## config.mk

```make
export PLATFORM = asap7
export DESIGN_NAME = alu_exec_unit
export DESIGN_NICKNAME = d
export VERILOG_FILES = /design/src/rtl/alu_exec_unit.sv
export SDC_FILE = /design/constraint.sdc
export NUM_CORES = 1
export LEC_CHECK = 0
export BUFFER_PORTS_ARGS = -buffer_cell BUFx2_ASAP7_75t_R
export CORE_ASPECT_RATIO = 1.75
export CORE_UTILIZATION = 57
export CORNER = BC
export DETAILED_ROUTE_END_ITERATION = 10
export PLACE_DENSITY = 0.79
export SLEW_MARGIN = 20
export SYNTH_ARGS = -nofsm -noshare
export SYNTH_HDL_FRONTEND = slang
export SYNTH_SLANG_ARGS = --single-unit
```

## constraint.sdc

```tcl
# times in ps, capacitances in fF
create_clock -name clk -period 450 [get_ports clk]
set_input_delay 90 -clock clk [delete_from_list [all_inputs] [get_ports clk]]
set_output_delay 90 -clock clk [all_outputs]
set_load 1 [all_outputs]
```

## src/rtl/alu_exec_unit.sv

```systemverilog
// alu_exec_unit: valid/ready ALU with single-cycle ops and iterative shifts / shift-add multiply
module alu_exec_unit #(
    parameter int WIDTH = 16
) (
    input  logic             clk,
    input  logic             rst,
    input  logic             in_valid,
    output logic             in_ready,
    input  logic [5:0]       alu_ctrl,
    input  logic [WIDTH-1:0] op_a,
    input  logic [WIDTH-1:0] op_b,
    output logic             out_valid,
    input  logic             out_ready,
    output logic [WIDTH-1:0] result,
    output logic             zero,
    output logic             taken,
    output logic             illegal
);
    localparam int LW = $clog2(WIDTH);
    localparam int CW = LW + 1;
    typedef enum logic [1:0] {IDLE, EXEC, DONE} state_t;
    state_t state_q, state_d;
    logic [3:0] func_q, func_d;
    logic [WIDTH-1:0] a_q, a_d, b_q, b_d, acc_q, acc_d, result_q, result_d;
    logic zero_q, zero_d, taken_q, taken_d, illegal_q, illegal_d;
    logic [CW-1:0] cnt_q, cnt_d;
    logic [1:0] cls;
    logic [3:0] f;
    logic [LW-1:0] shamt;
    logic [WIDTH-1:0] res1, step_a, step_acc, fin;
    logic eq, lts, ltu, flag, tk, ill, multi, mul;
    always_comb begin
        cls = alu_ctrl[5:4];
        f = alu_ctrl[3:0];
        shamt = op_b[LW-1:0];
        eq = op_a == op_b;
        lts = $signed(op_a) < $signed(op_b);
        ltu = op_a < op_b;
        res1 = '0;
        flag = 1'b0;
        tk = 1'b0;
        ill = 1'b0;
        case (cls)
            2'b01: case (f)
                4'd0: res1 = op_a + op_b;
                4'd1: res1 = op_a - op_b;
                4'd2: res1 = op_a & op_b;
                4'd3: res1 = op_a | op_b;
                4'd4: res1 = op_a ^ op_b;
                4'd5: res1 = ~op_a;
                4'd6, 4'd7, 4'd8: res1 = op_a;
                4'd9: res1 = '0;
                default: ill = 1'b1;
            endcase
            2'b00: begin
                case (f)
                    4'd0: flag = eq;
                    4'd1: flag = !eq;
                    4'd2: flag = lts;
                    4'd3: flag = ltu;
                    4'd4: flag = !lts;
                    4'd5: flag = !ltu;
                    default: ill = 1'b1;
                endcase
                res1 = {{(WIDTH-1){1'b0}}, flag};
            end
            2'b11: begin
                res1 = op_a - op_b;
                case (f)
                    4'd0: tk = eq;
                    4'd1: tk = !eq;
                    4'd2: tk = lts;
                    4'd3: tk = !lts;
                    default: ill = 1'b1;
                endcase
            end
            default: ill = 1'b1;
        endcase
        if (ill) res1 = '0;
        // a zero shift amount completes like any single-cycle op
        multi = cls == 2'b01 && (f == 4'd9 || (f >= 4'd6 && f <= 4'd8 && shamt != '0));
    end
    always_comb begin
        mul = func_q == 4'd9;
        step_acc = acc_q + (b_q[0] ? a_q : '0);
        step_a = func_q == 4'd7 ? a_q >> 1 :
                 func_q == 4'd8 ? {a_q[WIDTH-1], a_q[WIDTH-1:1]} : a_q << 1;
        fin = mul ? step_acc : step_a;
    end
    always_comb begin
        state_d = state_q;
        func_d = func_q;
        a_d = a_q;
        b_d = b_q;
        acc_d = acc_q;
        cnt_d = cnt_q;
        result_d = result_q;
        zero_d = zero_q;
        taken_d = taken_q;
        illegal_d = illegal_q;
        case (state_q)
            IDLE: if (in_valid) begin
                state_d = multi ? EXEC : DONE;
                func_d = f;
                a_d = op_a;
                b_d = op_b;
                acc_d = '0;
                cnt_d = multi ? (f == 4'd9 ? CW'(WIDTH) : CW'(shamt)) : '0;
                result_d = res1;
                zero_d = res1 == '0;
                taken_d = tk;
                illegal_d = ill;
            end
            EXEC: begin
                a_d = step_a;
                b_d = b_q >> 1;
                acc_d = step_acc;
                cnt_d = cnt_q - CW'(1);
                if (cnt_q == CW'(1)) begin
                    state_d = DONE;
                    result_d = fin;
                    zero_d = fin == '0;
                end
            end
            DONE: if (out_ready) state_d = IDLE;
            default: state_d = IDLE;
        endcase
    end
    always_ff @(posedge clk) begin
        if (rst) begin
            state_q <= IDLE;
            func_q <= '0;
            a_q <= '0;
            b_q <= '0;
            acc_q <= '0;
            cnt_q <= '0;
            result_q <= '0;
            zero_q <= 1'b0;
            taken_q <= 1'b0;
            illegal_q <= 1'b0;
        end else begin
            state_q <= state_d;
            func_q <= func_d;
            a_q <= a_d;
            b_q <= b_d;
            acc_q <= acc_d;
            cnt_q <= cnt_d;
            result_q <= result_d;
            zero_q <= zero_d;
            taken_q <= taken_d;
            illegal_q <= illegal_d;
        end
    end
    assign in_ready = state_q == IDLE;
    assign out_valid = state_q == DONE;
    assign result = result_q;
    assign zero = zero_q;
    assign taken = taken_q;
    assign illegal = illegal_q;
endmodule

```

## asap7_excerpts/config.mk

```make
# Some lines of asap7/config.mk
# A value set with ?= is a default, which the design's own settings replace.
export DONT_USE_CELLS          = *x1p*_ASAP7* *xp*_ASAP7*
export DONT_USE_CELLS          += SDF* ICG*
export IO_PLACER_H             ?= M4
export IO_PLACER_V             ?= M5
export MIN_ROUTING_LAYER       ?= M2
export MIN_CLK_ROUTING_LAYER   ?= M4
export MAX_ROUTING_LAYER       ?= M7
```

## asap7_excerpts/tech.lef

```lef
# Some lines of asap7/lef/asap7_tech_1x_201209.lef
LAYER M2
  TYPE ROUTING ;
  DIRECTION HORIZONTAL ;
  WIDTH 0.018 ;
  PITCH 0.045 0.036 ;
END M2
LAYER M3
  TYPE ROUTING ;
  DIRECTION VERTICAL ;
  PITCH 0.036 ;
  WIDTH 0.018 ;
END M3
LAYER M4
  TYPE ROUTING ;
  DIRECTION HORIZONTAL ;
  PITCH 0.048 ;
  WIDTH 0.024 ;
END M4
LAYER M5
  TYPE ROUTING ;
  DIRECTION VERTICAL ;
  PITCH 0.048 ;
  WIDTH 0.024 ;
END M5
LAYER M6
  TYPE ROUTING ;
  DIRECTION HORIZONTAL ;
  PITCH 0.064 ;
  WIDTH 0.032 ;
END M6
LAYER M7
  TYPE ROUTING ;
  DIRECTION VERTICAL ;
  PITCH 0.064 ;
  WIDTH 0.032 ;
  TYPE ROUTING ;
  DIRECTION VERTICAL ;
END M7
# Some lines of asap7/lef/asap7sc7p5t_28_R_1x_220121a.lef
SITE asap7sc7p5t
  CLASS CORE ;
  SIZE 0.054 BY 0.270 ;
END asap7sc7p5t
```

## asap7_excerpts/setRC.tcl

```tcl
# Some lines of asap7/setRC.tcl
# Resistance in kohm and capacitance in fF, per um of wire. Final timing uses extracted values instead.
set_layer_rc -layer M2 -resistance 4.62311E-02 -capacitance 1.84542E-01
set_layer_rc -layer M3 -resistance 3.63251E-02 -capacitance 1.53955E-01
set_layer_rc -layer M4 -resistance 2.03083E-02 -capacitance 1.89434E-01
set_layer_rc -layer M5 -resistance 1.93005E-02 -capacitance 1.71593E-01
set_layer_rc -layer M6 -resistance 1.18619E-02 -capacitance 1.76146E-01
set_layer_rc -layer M7 -resistance 1.25311E-02 -capacitance 1.47030E-01
set_wire_rc -signal -resistance 3.23151E-02 -capacitance 1.73323E-01
set_wire_rc -clock -resistance 5.13971E-02 -capacitance 1.44549E-01
```

## asap7_excerpts/cells.lib

```liberty
/* An excerpt, not the whole library; the values are those that the flow read. Cells: for some kinds
   of gate, the type with the most total area after synthesis (run 1). It also covers part of the
   worst setup path after synthesis (run 1). Delay tables are given for some arcs of that path. Of
   an arc's conditions, only those that set its delay on the path are kept. Units and nominal
   conditions, the same in each file, are given once. Other cells, attributes and tables are
   omitted. */
/* asap7/lib/NLDM/asap7sc7p5t_AO_RVT_FF_nldm_211120.lib.gz */
library (asap7sc7p5t_AO_RVT_FF_nldm_211120) {
  delay_model : table_lookup;
  capacitive_load_unit (1,ff);
  leakage_power_unit : "1pW";
  time_unit : "1ps";
  voltage_unit : "1V";
  nom_temperature : 0;
  nom_voltage : 0.77;
  operating_conditions (PVT_0P77V_0C) {
    process : 1;
    temperature : 0;
    voltage : 0.77;
  }
  lu_table_template (delay_template_7x7_x1) {
    variable_1 : input_net_transition;
    variable_2 : total_output_net_capacitance;
  }
  cell (AO21x1_ASAP7_75t_R) {
    area : 0.08748;
    leakage_power () {
      value : 82.0151;
    }
    pin (Y) {
      direction : output;
      function : "(A1 * A2) + (B)";
      max_capacitance : 46.08;
      timing () {
        related_pin : "A2";
        timing_sense : positive_unate;
        timing_type : combinational;
        cell_fall (delay_template_7x7_x1) {
          index_1 ("5, 10, 20, 40, 80, 160, 320");
          index_2 ("0.72, 1.44, 2.88, 5.76, 11.52, 23.04, 46.08");
          values ( \
            "13.5205, 15.6911, 19.4653, 26.3651, 39.7711, 66.3741, 119.53", \
            "14.8948, 17.0571, 20.8193, 27.7271, 41.1169, 67.7302, 120.902", \
            "17.4909, 19.6835, 23.4778, 30.3877, 43.7983, 70.4115, 123.585", \
            "21.1703, 23.4258, 27.2584, 34.3194, 47.8001, 74.4034, 127.569", \
            "26.5069, 28.8672, 32.8303, 39.9146, 53.4545, 80.2446, 133.423", \
            "34.1768, 36.7735, 40.9373, 48.097, 61.5962, 88.3598, 141.811", \
            "45.7735, 48.6897, 53.2838, 60.7222, 74.4077, 100.927, 154.238" \
          );
        }
      }
    }
    pin (A1) {
      direction : input;
      capacitance : 0.620008;
    }
    pin (A2) {
      direction : input;
      capacitance : 0.634173;
    }
    pin (B) {
      direction : input;
      capacitance : 0.634463;
    }
  }
}
/* asap7/lib/NLDM/asap7sc7p5t_INVBUF_RVT_FF_nldm_220122.lib.gz */
library (asap7sc7p5t_INVBUF_RVT_FF_nldm_211120) {
  cell (BUFx2_ASAP7_75t_R) {
    area : 0.0729;
    leakage_power () {
      value : 86.9786;
    }
    pin (Y) {
      direction : output;
      function : "A";
      max_capacitance : 92.16;
    }
    pin (A) {
      direction : input;
      capacitance : 0.577042;
    }
  }
}
/* asap7/lib/NLDM/asap7sc7p5t_OA_RVT_FF_nldm_211120.lib.gz */
library (asap7sc7p5t_OA_RVT_FF_nldm_211120) {
  cell (OA21x2_ASAP7_75t_R) {
    area : 0.10206;
    leakage_power () {
      value : 118.393;
    }
    pin (Y) {
      direction : output;
      function : "(A1 * B) + (A2 * B)";
      max_capacitance : 92.16;
    }
    pin (A1) {
      direction : input;
      capacitance : 0.618357;
    }
    pin (A2) {
      direction : input;
      capacitance : 0.64849;
    }
    pin (B) {
      direction : input;
      capacitance : 0.636321;
    }
  }
}
/* asap7/lib/NLDM/asap7sc7p5t_SIMPLE_RVT_FF_nldm_211120.lib.gz */
library (asap7sc7p5t_SIMPLE_RVT_FF_nldm_250407) {
  lu_table_template (delay_template_7x7) {
    variable_1 : input_net_transition;
    variable_2 : total_output_net_capacitance;
  }
  cell (FAx1_ASAP7_75t_R) {
    area : 0.20412;
    pin (CON) {
      direction : output;
      function : "(!A * !B) + (!A * !CI) + (!B * !CI)";
      max_capacitance : 46.08;
      timing () {
        related_pin : "B";
        timing_sense : negative_unate;
        timing_type : combinational;
        when : "(!A * CI)";
        cell_rise (delay_template_7x7) {
          index_1 ("5, 10, 20, 40, 80, 160, 320");
          index_2 ("0.72, 1.44, 2.88, 5.76, 11.52, 23.04, 46.08");
          values ( \
            "14.9759, 18.8182, 26.2972, 41.0202, 70.279, 128.663, 245.347", \
            "16.3148, 20.2073, 27.7432, 42.5337, 71.8352, 130.242, 246.927", \
            "19.2649, 23.1567, 30.7468, 45.6211, 74.9843, 133.427, 250.156", \
            "24.4961, 29.095, 36.9912, 51.918, 81.3386, 139.82, 256.619", \
            "31.6941, 37.6216, 47.7828, 64.6741, 94.174, 152.795, 269.568", \
            "41.9526, 49.5705, 62.6041, 84.5851, 119.745, 178.89, 295.66", \
            "57.4258, 66.7997, 83.5005, 111.883, 157.553, 229.452, 348.176" \
          );
        }
      }
    }
    pin (SN) {
      direction : output;
      function : "(A * B * !CI) + (A * !B * CI) + (!A * B * CI) + (!A * !B * !CI)";
      max_capacitance : 46.08;
    }
    pin (A) {
      direction : input;
      capacitance : 2.04328;
    }
    pin (B) {
      direction : input;
      capacitance : 2.24198;
    }
    pin (CI) {
      direction : input;
      capacitance : 1.65129;
    }
  }
  cell (XNOR2x2_ASAP7_75t_R) {
    area : 0.16038;
    cell_leakage_power : 154.365;
    leakage_power () {
      value : 154.365;
    }
    pin (Y) {
      direction : output;
      function : "(A * B) + (!A * !B)";
      max_capacitance : 92.16;
    }
    pin (A) {
      direction : input;
      capacitance : 1.08224;
    }
    pin (B) {
      direction : input;
      capacitance : 1.01434;
    }
  }
}
/* asap7/lib/NLDM/asap7sc7p5t_SEQ_RVT_FF_nldm_220123.lib */
library (asap7sc7p5t_SEQ_RVT_FF_nldm_220123) {
  cell (DFFHQNx1_ASAP7_75t_R) {
    area : 0.2916;
    leakage_power () {
      value : 150.698;
    }
    pin (QN) {
      direction : output;
      function : "IQN";
      max_capacitance : 46.08;
    }
    pin (CLK) {
      direction : input;
      capacitance : 0.52201;
    }
    pin (D) {
      direction : input;
      capacitance : 0.62135;
    }
    ff (IQN,IQNN) {
      clocked_on : "CLK";
      next_state : "!D";
    }
  }
}
```

# Use of the excerpt's cells after synthesis (run 1)
[synth_cell_usage] cell="DFFHQNx1" n=78 area_um2=22.745
[synth_cell_usage] cell="AO21x1" n=106 area_um2=9.273
[synth_cell_usage] cell="OA21x2" n=70 area_um2=7.144
[synth_cell_usage] cell="BUFx2" n=95 area_um2=6.926
[synth_cell_usage] cell="XNOR2x2" n=42 area_um2=6.736
[synth_cell_usage] cell="FAx1" n=5 area_um2=1.021
[synth_cell_usage] cell="other types (38)" n=758 area_um2=79.476
[synth_cell_usage] cell="all cells" n=1154 area_um2=133.320

# Cell delays on the worst setup path before layout (run 1)
# OpenSTA, ideal clock, no wires.
[synth_launch] path_type="register -> register" launch_clk_at_ps=0.0
[synth_path_arcs] cell="DFFHQNx1" pins="CLK -> QN" edge_in_out="rise -> fall" in_slew_ps=0.0 output_load_fF=1.84 arc_delay_ps=35.9 out_arrival_ps=35.9
[synth_path_arcs] cell="BUFx3" pins="A -> Y" edge_in_out="fall -> fall" in_slew_ps=19.4 output_load_fF=8.21 arc_delay_ps=23.1 out_arrival_ps=58.9
[synth_path_arcs] cell="BUFx2" pins="A -> Y" edge_in_out="fall -> fall" in_slew_ps=16.9 output_load_fF=6.16 arc_delay_ps=23.7 out_arrival_ps=82.6
[synth_path_arcs] cell="BUFx3" pins="A -> Y" edge_in_out="fall -> fall" in_slew_ps=18.3 output_load_fF=7.81 arc_delay_ps=22.4 out_arrival_ps=105.0
[synth_path_arcs] cell="OR3x1" pins="B -> Y" edge_in_out="fall -> fall" in_slew_ps=16.2 output_load_fF=3.29 arc_delay_ps=29.5 out_arrival_ps=134.5
[synth_path_arcs] cell="FAx1" pins="B -> CON" edge_in_out="fall -> rise" in_slew_ps=21.1 output_load_fF=5.28 arc_delay_ps=43.5 out_arrival_ps=178.0
[synth_path_arcs] cell="FAx1" pins="B -> CON" edge_in_out="rise -> fall" in_slew_ps=75.3 output_load_fF=3.32 arc_delay_ps=41.2 out_arrival_ps=219.2
[synth_path_arcs] cell="AO21x1" pins="A2 -> Y" edge_in_out="fall -> fall" in_slew_ps=52.6 output_load_fF=0.53 arc_delay_ps=22.3 out_arrival_ps=241.5
[synth_path_arcs] cell="AO221x1" pins="C -> Y" edge_in_out="fall -> fall" in_slew_ps=7.5 output_load_fF=2.26 arc_delay_ps=26.5 out_arrival_ps=268.0
[synth_path_arcs] cell="AND3x1" pins="B -> Y" edge_in_out="fall -> fall" in_slew_ps=16.8 output_load_fF=0.98 arc_delay_ps=15.0 out_arrival_ps=283.0
[synth_path_arcs] cell="OA31x2" pins="A2 -> Y" edge_in_out="fall -> fall" in_slew_ps=7.5 output_load_fF=2.28 arc_delay_ps=18.9 out_arrival_ps=301.9
[synth_path_arcs] cell="OR3x1" pins="C -> Y" edge_in_out="fall -> fall" in_slew_ps=11.8 output_load_fF=2.22 arc_delay_ps=25.8 out_arrival_ps=327.8
[synth_path_arcs] cell="AND3x1" pins="B -> Y" edge_in_out="fall -> fall" in_slew_ps=16.0 output_load_fF=1.00 arc_delay_ps=14.8 out_arrival_ps=342.6
[synth_path_arcs] cell="XOR2x2" pins="A -> Y" edge_in_out="fall -> rise" in_slew_ps=7.6 output_load_fF=1.90 arc_delay_ps=25.1 out_arrival_ps=367.7
[synth_path_arcs] cell="OA21x2" pins="A2 -> Y" edge_in_out="rise -> rise" in_slew_ps=10.4 output_load_fF=1.14 arc_delay_ps=16.2 out_arrival_ps=383.8
[synth_path_arcs] cell="AND5x1" pins="A -> Y" edge_in_out="rise -> rise" in_slew_ps=8.3 output_load_fF=0.52 arc_delay_ps=25.0 out_arrival_ps=408.8
[synth_path_arcs] cell="AND5x1" pins="D -> Y" edge_in_out="rise -> rise" in_slew_ps=11.2 output_load_fF=0.64 arc_delay_ps=29.7 out_arrival_ps=438.5
[synth_path_arcs] cell="AO21x2" pins="A2 -> Y" edge_in_out="rise -> rise" in_slew_ps=11.8 output_load_fF=0.62 arc_delay_ps=15.6 out_arrival_ps=454.1
[synth_capture] arrival_ps=454.1 required_ps=435.0 setup_slack_ps=-19.1

==> flow_metrics.env, run 1 <==
export IMPL_cp_startpoint="b_q[0]$_SDFFE_PP0P_"
export IMPL_peakVddDrop_mv=2.61
export IMPL_cp_depth=14
export IMPL_cp_data_required_time_ps=491
export IMPL_crit_family="simple AND/OR/NAND/NOR gates"
export IMPL_final_nets=1207
export IMPL_cts_sinks=78
export IMPL_r2r_slack_ps=42
export IMPL_synth_seq_cells=78
export IMPL_r2r_start="b_q[0]$_SDFFE_PP0P_"
export IMPL_hold_ws_ps=40.1
export IMPL_gp_routability_congestion=0.592
export IMPL_drv_slew=0
export IMPL_cts_post_setup_buffers_inserted=0
export IMPL_min_from="b_q[14]$_SDFFE_PP0P_"
export IMPL_drt_iter0_drc=291
export IMPL_cp_max_fo=5
export IMPL_crit_path_top_delay_cell="DFFHQNx1"
export IMPL_grt_pass1_vias=9824
export IMPL_route_detailed_drc=0
export IMPL_rsz0062_at_grt="no"
export IMPL_dp_hpwl_um=2540
export IMPL_clock_path_buffers=2
export IMPL_cap_violations=0
export IMPL_coreArea_um2=230
export IMPL_rr_endpoint="zero$_SDFFE_PP0P_"
export IMPL_grt_pass1_wl_um=5010
export IMPL_worstHoldPathType="flop to flop"
export IMPL_area_growth_pct=5.34
export IMPL_drive_above_1_share_pct=41.1
export IMPL_cts_root_buf="BUFx4"
export IMPL_ys_types=44
export IMPL_initial_core_util_pct=58.0
export IMPL_ant_nets=0
export IMPL_postCtsHoldBufs=0
export IMPL_num_io_pins=63
export IMPL_finalNonFillerCells=1313
export IMPL_finalCriticalPeriod_ps=408
export IMPL_period_share_pct=90.6
export IMPL_diodes=0
export IMPL_grt_max_degree=48
export IMPL_syn_inst=1154
export IMPL_maxSlewHeadroom_pct=47.2
export IMPL_htree_levels=3
export IMPL_grt_usage_pct=13.0
export IMPL_arrival_ps=448
export IMPL_cp_cell_sequence="OR3x1 -> FAx1 -> FAx1 -> AO21x1 -> AO221x1 -> AND3x1 -> OA31x2 -> OR3x1 -> AND3x1 -> XOR2x2 -> OA21x2 -> AND5x1 -> AND5x1 -> AO21x2"
export IMPL_clock_skew_ps=4.12
export IMPL_tightest_slew_ps=169
export IMPL_cts_reportedPaths_clkPinSlew_ps=11
export IMPL_worst_setup_path_end_kind="flop"
export IMPL_viasPerCell=8.27
export IMPL_fin_setup_tns_ps=0
export IMPL_max_freq_ghz=2.45
export IMPL_num_rows=74
export IMPL_netlist_area_um2=133
export IMPL_die_area_um2=301
export IMPL_syn_area_per_cell_um2=0.116
export IMPL_dp_slack_ps=13.2
export IMPL_critical_path_class="flop to flop"
export IMPL_dr_total_vias=10900
export IMPL_ys_warn_count=1
export IMPL_cp_slowest_stage_delay_ps=49
export IMPL_dp_cells=1297
export IMPL_fin_total_pwr_uw=951
export IMPL_critPathLaunchType="flop"
export IMPL_dr_pass1_iters=4
export IMPL_die_h_um=22.2
export IMPL_cts_tree="built"
export IMPL_post_drt_wl_per_cell_um=2.48
export IMPL_grt_ovfl_total=0
export IMPL_power_per_cell_area_nw_per_um2=6770
export IMPL_port_buffers=62
export IMPL_cts_inserted_buffers=9
export IMPL_hold_path_end="b_q[14]$_SDFFE_PP0P_"
export IMPL_setup_violations_final=0
export IMPL_min_path_cells=1
export IMPL_clk_latency_ps=51
export IMPL_setup_slack_ps=42.5
export IMPL_final_hold_viol_count=0
export IMPL_synthesis_nets=1201
export IMPL_fp_dieW_um=13.6
export IMPL_reg2reg_depth=14
export IMPL_crit_buf_inv=0
export IMPL_synth_seq_area_share_pct=17.1
export IMPL_outcome="finished clean"
export IMPL_wl_um=3260
export IMPL_post_cts_resized=0
export IMPL_leakage_nw=89.2
==> worst max-delay path by stage <==
stage                              to  slack [ps]
floorplan           zero$_SDFFE_PP0P_           3
global placement    zero$_SDFFE_PP0P_          18
detailed placement  zero$_SDFFE_PP0P_          13
CTS                 zero$_SDFFE_PP0P_          42
global route        zero$_SDFFE_PP0P_          32
finish              zero$_SDFFE_PP0P_          42
==> layout by cell type (no fill, tap or decap), types with 17 or more instances in the layout <==
cell type / count
AO21x1: 106
NOR2x1: 53
AOI21x1: 17
OA21x2: 70
INVx1: 100
DFFHQNx1: 78
AO22x1: 29
XNOR2x2: 42
BUFx2: 62
AO32x1: 27
AND2x2: 70
OA211x2: 52
OR2x2: 47
OAI21x1: 34
OR3x1: 35
AOI211x1: 26
AO221x1: 27
BUFx3: 39
XOR2x2: 17
MAJx2: 24
AND3x1: 44
NAND2x1: 56
==> synthesized netlist by cell type, drive strengths merged <==
cell type	number	area [um2]
AND2	70	6.12
AND3	44	3.85
AND4	10	1.02
AND5	5	0.758
AO21	107	9.37
AO211	3	0.700
AO22	29	3.81
AO221	27	3.94
AO222	5	0.875
AO31	8	1.87
AO32	27	3.15
AO33	1	0.146
AOI21	17	1.98
AOI211	26	4.55
AOI22	10	1.46
BUF	107	8.09
DFFHQN	78	22.7
FA	5	1.02
INV	101	4.43
MAJ	24	3.15
NAND2	56	4.90
NAND3	2	0.321
NOR2	54	4.78
NOR3	4	0.642
OA21	70	7.14
OA211	52	6.07
OA22	4	0.583
OA222	4	0.700
OA31	9	1.97
OAI21	34	3.97
OAI22	9	1.31
OR2	47	4.11
OR3	36	3.16
OR4	8	0.816
XNOR2	44	7.09
XOR2	17	2.73
==> cell families (layout without fill, tap and decap cells) <==
group	Yosys count	after routing	share of synthesized area [%]
AND/OR/NAND/NOR	336	336	22.9
buffers and inverters	208	219	9.39
XOR/XNOR	61	61	7.36
flip-flops	78	78	17.1
adder cells (fa/ha/maj)	29	29	3.13
AO/OA/AOI/OAI	442	442	40.2
==> layout make-up <==
| type | instances | area (um2) |
|---|---|---|
| well taps | 148 | 4.32 |
| flip-flops and latches | 78 | 22.7 |
| fillers | 1305 | 89.4 |
| repair buffers | 102 | 8.08 |
| clock inverters | 4 | 0.292 |
| clock buffers | 12 | 2.52 |
| multi-input cells | 868 | 98.1 |
| inverters | 101 | 4.43 |
==> registers in the layout, indices dropped and copies added, names as in the netlist <==
signal   flops
result      16
a_q         16
cnt_q        5
state_q      2
func_q       4
illegal      1
zero         1
acc_q       16
b_q         16
taken        1
==> routing by layer <==
metal	GRT usage [%]	routed length (um)	part of all wire, %
M5	3.16	87	2.7
M6	0	0	0
M2	25.5	999	31
M7	0	0	0
M3	31.4	1910	59
M4	1.50	259	8.0
==> through the flow <==
step | area [um2] | utilization (%)
after floorplan | 133 | -
after global placement | 138 | 59.9
after detailed placement | 138 | 59.9
after CTS | 140 | 61.1
after global routing | 140 | 61.1
final | 140 | 61.1
==> power by group <==
part | total (mW) | switching, mW | leakage, nW | internal [mW]
Sequential | 0.306 | 0.0197 | 12.7 | 0.287
Combinational | 0.379 | 0.193 | 74.0 | 0.186
Clock | 0.266 | 0.106 | 2.61 | 0.160
Total | 0.951 | 0.319 | 89.2 | 0.632
Note: power is estimated with default switching activity, not from simulation.
==> inputs of run 2 (changes only) <==
--- a/config.mk
+++ b/config.mk
@@ -9,6 +9,7 @@
 export CORE_ASPECT_RATIO = 1.75
 export CORE_UTILIZATION = 57
 export CORNER = BC
+export CTS_BUF_LIST = BUFx8_ASAP7_75t_R
 export DETAILED_ROUTE_END_ITERATION = 10
 export PLACE_DENSITY = 0.79
 export SLEW_MARGIN = 20
==> flow_metrics.env, run 2 (synthesis gave the netlist of run 1 again) <==
export IMPL_die_h_um=22.2
export IMPL_n_fill_cell=1302
export IMPL_critical_path_class="flop to flop"
export IMPL_regArea_um2=22.7
export IMPL_fin_setup_tns_ps=0
export IMPL_p_comb_share_pct=42.4
export IMPL_cts_tree="built"
export IMPL_grt_max_degree=48
export IMPL_drive_above_1_share_pct=41.1
export IMPL_rsz0062_at_grt="no"
export IMPL_cap_violations=0
export IMPL_finalCriticalPeriod_ps=408
export IMPL_leakage_nw=88.5
export IMPL_cp_data_required_time_ps=484
export IMPL_grt_pass1_vias=9802
export IMPL_viasPerCell=8.32
export IMPL_cts_post_setup_buffers_inserted=0
export IMPL_final_hold_viol_count=0
export IMPL_final_cell_mix="106 x AO21x1, 100 x INVx1, 78 x DFFHQNx1"
export IMPL_clockPowerShare_pct=23.3
export IMPL_hold_ws_ps=40.1
export IMPL_setup_violations_final=0
export IMPL_period_share_pct=90.6
export IMPL_critPathLaunchType="flop"
export IMPL_worst_setup_path_end_kind="flop"
export IMPL_cts_sinks=78
export IMPL_arrival_ps=441
export IMPL_drt_iter0_drc=316
export IMPL_swShare_pct=35.2
export IMPL_layout_commonest_cell="AO21x1"
export IMPL_grt_usage_pct=13.0
export IMPL_maxSlewHeadroom_pct=45.9
export IMPL_area_growth_pct=4.87
export IMPL_post_drt_wl_per_cell_um=2.48
export IMPL_peakVddDrop_mv=2.20
export IMPL_postCtsHoldBufs=0
export IMPL_clock_path_buffers=2
export IMPL_dr_pass1_iters=4
export IMPL_multi_input_area_um2=98.1
export IMPL_clock_skew_ps=3.28
export IMPL_grt_use_m4_pct=1.54
export IMPL_grt_m2_usage_pct=25.6
export IMPL_cts_reportedPaths_clkPinSlew_ps=13
export IMPL_port_buffers=62
export IMPL_diodes=0
export IMPL_coreArea_um2=230
export IMPL_max_freq_ghz=2.45
export IMPL_route_detailed_drc=0
export IMPL_power_internal_uw=579
export IMPL_final_nets=1207
export IMPL_reg2reg_depth=14
export IMPL_power_per_cell_area_nw_per_um2=6390
export IMPL_htree_levels=3
export IMPL_grt_pass1_wl_um=5010
export IMPL_worstHoldPathType="flop to flop"
export IMPL_p_switching_uw=315
export IMPL_num_io_pins=63
export IMPL_num_rows=74
export IMPL_die_area_um2=301
export IMPL_clk_latency_ps=42
export IMPL_post_cts_resized=0
export IMPL_initial_core_util_pct=58.0
export IMPL_busiest_layer="M3"
export IMPL_outcome="finished clean"
export IMPL_ant_nets=0
export IMPL_grt_ovfl_total=0
export IMPL_cts_root_buf="BUFx8"
export IMPL_wl_um=3250
export IMPL_drv_slew=0
export IMPL_cp_max_fo=5
export IMPL_tightest_slew_ps=173
export IMPL_gp_routability_congestion=0.592
export IMPL_p_seq_share_pct=34.2
export IMPL_dp_hpwl_um=2540
export IMPL_dr_total_vias=10900
export IMPL_min_path_cells=1
export IMPL_fp_dieW_um=13.6
export IMPL_grtUsagem3_pct=31.4
export IMPL_cts_inserted_buffers=9
## run 2: worst paths after layout
| check | slack [ps] | endpoint | start |
|---|---|---|---|
| worst max-delay path | 42 | zero$_SDFFE_PP0P_ | b_q[0]$_SDFFE_PP0P_ |
| worst min-delay path | 40 | b_q[14]$_SDFFE_PP0P_ | b_q[14]$_SDFFE_PP0P_ |
| worst max register to register | 42 | zero$_SDFFE_PP0P_ | b_q[0]$_SDFFE_PP0P_ |
| worst min register to register | 40 | b_q[14]$_SDFFE_PP0P_ | b_q[14]$_SDFFE_PP0P_ |
## run 2: per-stage QoR
stage          setup WS, ps  util (%)  instances  instance area, um2  power, mW
2_1_floorplan          2.59         -       1154                 133      0.639
3_5_place_dp           13.2      59.9       1297                 138      0.688
4_1_cts                42.8      60.8       1313                 140      0.889
6_report               42.4      60.8       1313                 140      0.893
5_1_grt                32.2      60.8       1313                 140      0.912
3_3_place_gp           17.8      59.9       1297                 138      0.686
## run 2: cell type report
class                           instances  area share (%)
Clock buffer                           10            1.25
Clock inverter                          6           0.313
Inverter                              101            3.17
Tap cell                              148            3.09
Timing Repair Buffer                  102            5.78
Sequential cell                        78            16.3
Multi-Input combinational cell        868            70.1
## run 2: layer usage
metal	vias up	wire, um
M4	75	265
M1	4147	-
M2	6033	1000
M3	672	1900
M5	0	85
M6	0	0
M7	-	0
## run 2: critical path, stage by stage (launching register included)
cell and delay [ps]:
DFFHQNx1 50, OR3x1 32, FAx1 30, FAx1 33, AO21x1 22, AO221x1 28
AND3x1 17, OA31x2 20, OR3x1 27, AND3x1 16, XOR2x2 26, OA21x2 18
AND5x1 27, AND5x1 32, AO21x2 17
## run 2: power groups by stage
stage          clock (mW)  sequential [mW]  combinational, mW
2_1_floorplan           0            0.305              0.333
3_3_place_gp            0            0.313              0.373
3_5_place_dp            0            0.313              0.375
4_1_cts             0.208            0.306              0.375
5_1_grt             0.215            0.307              0.391
6_report            0.208            0.306              0.379
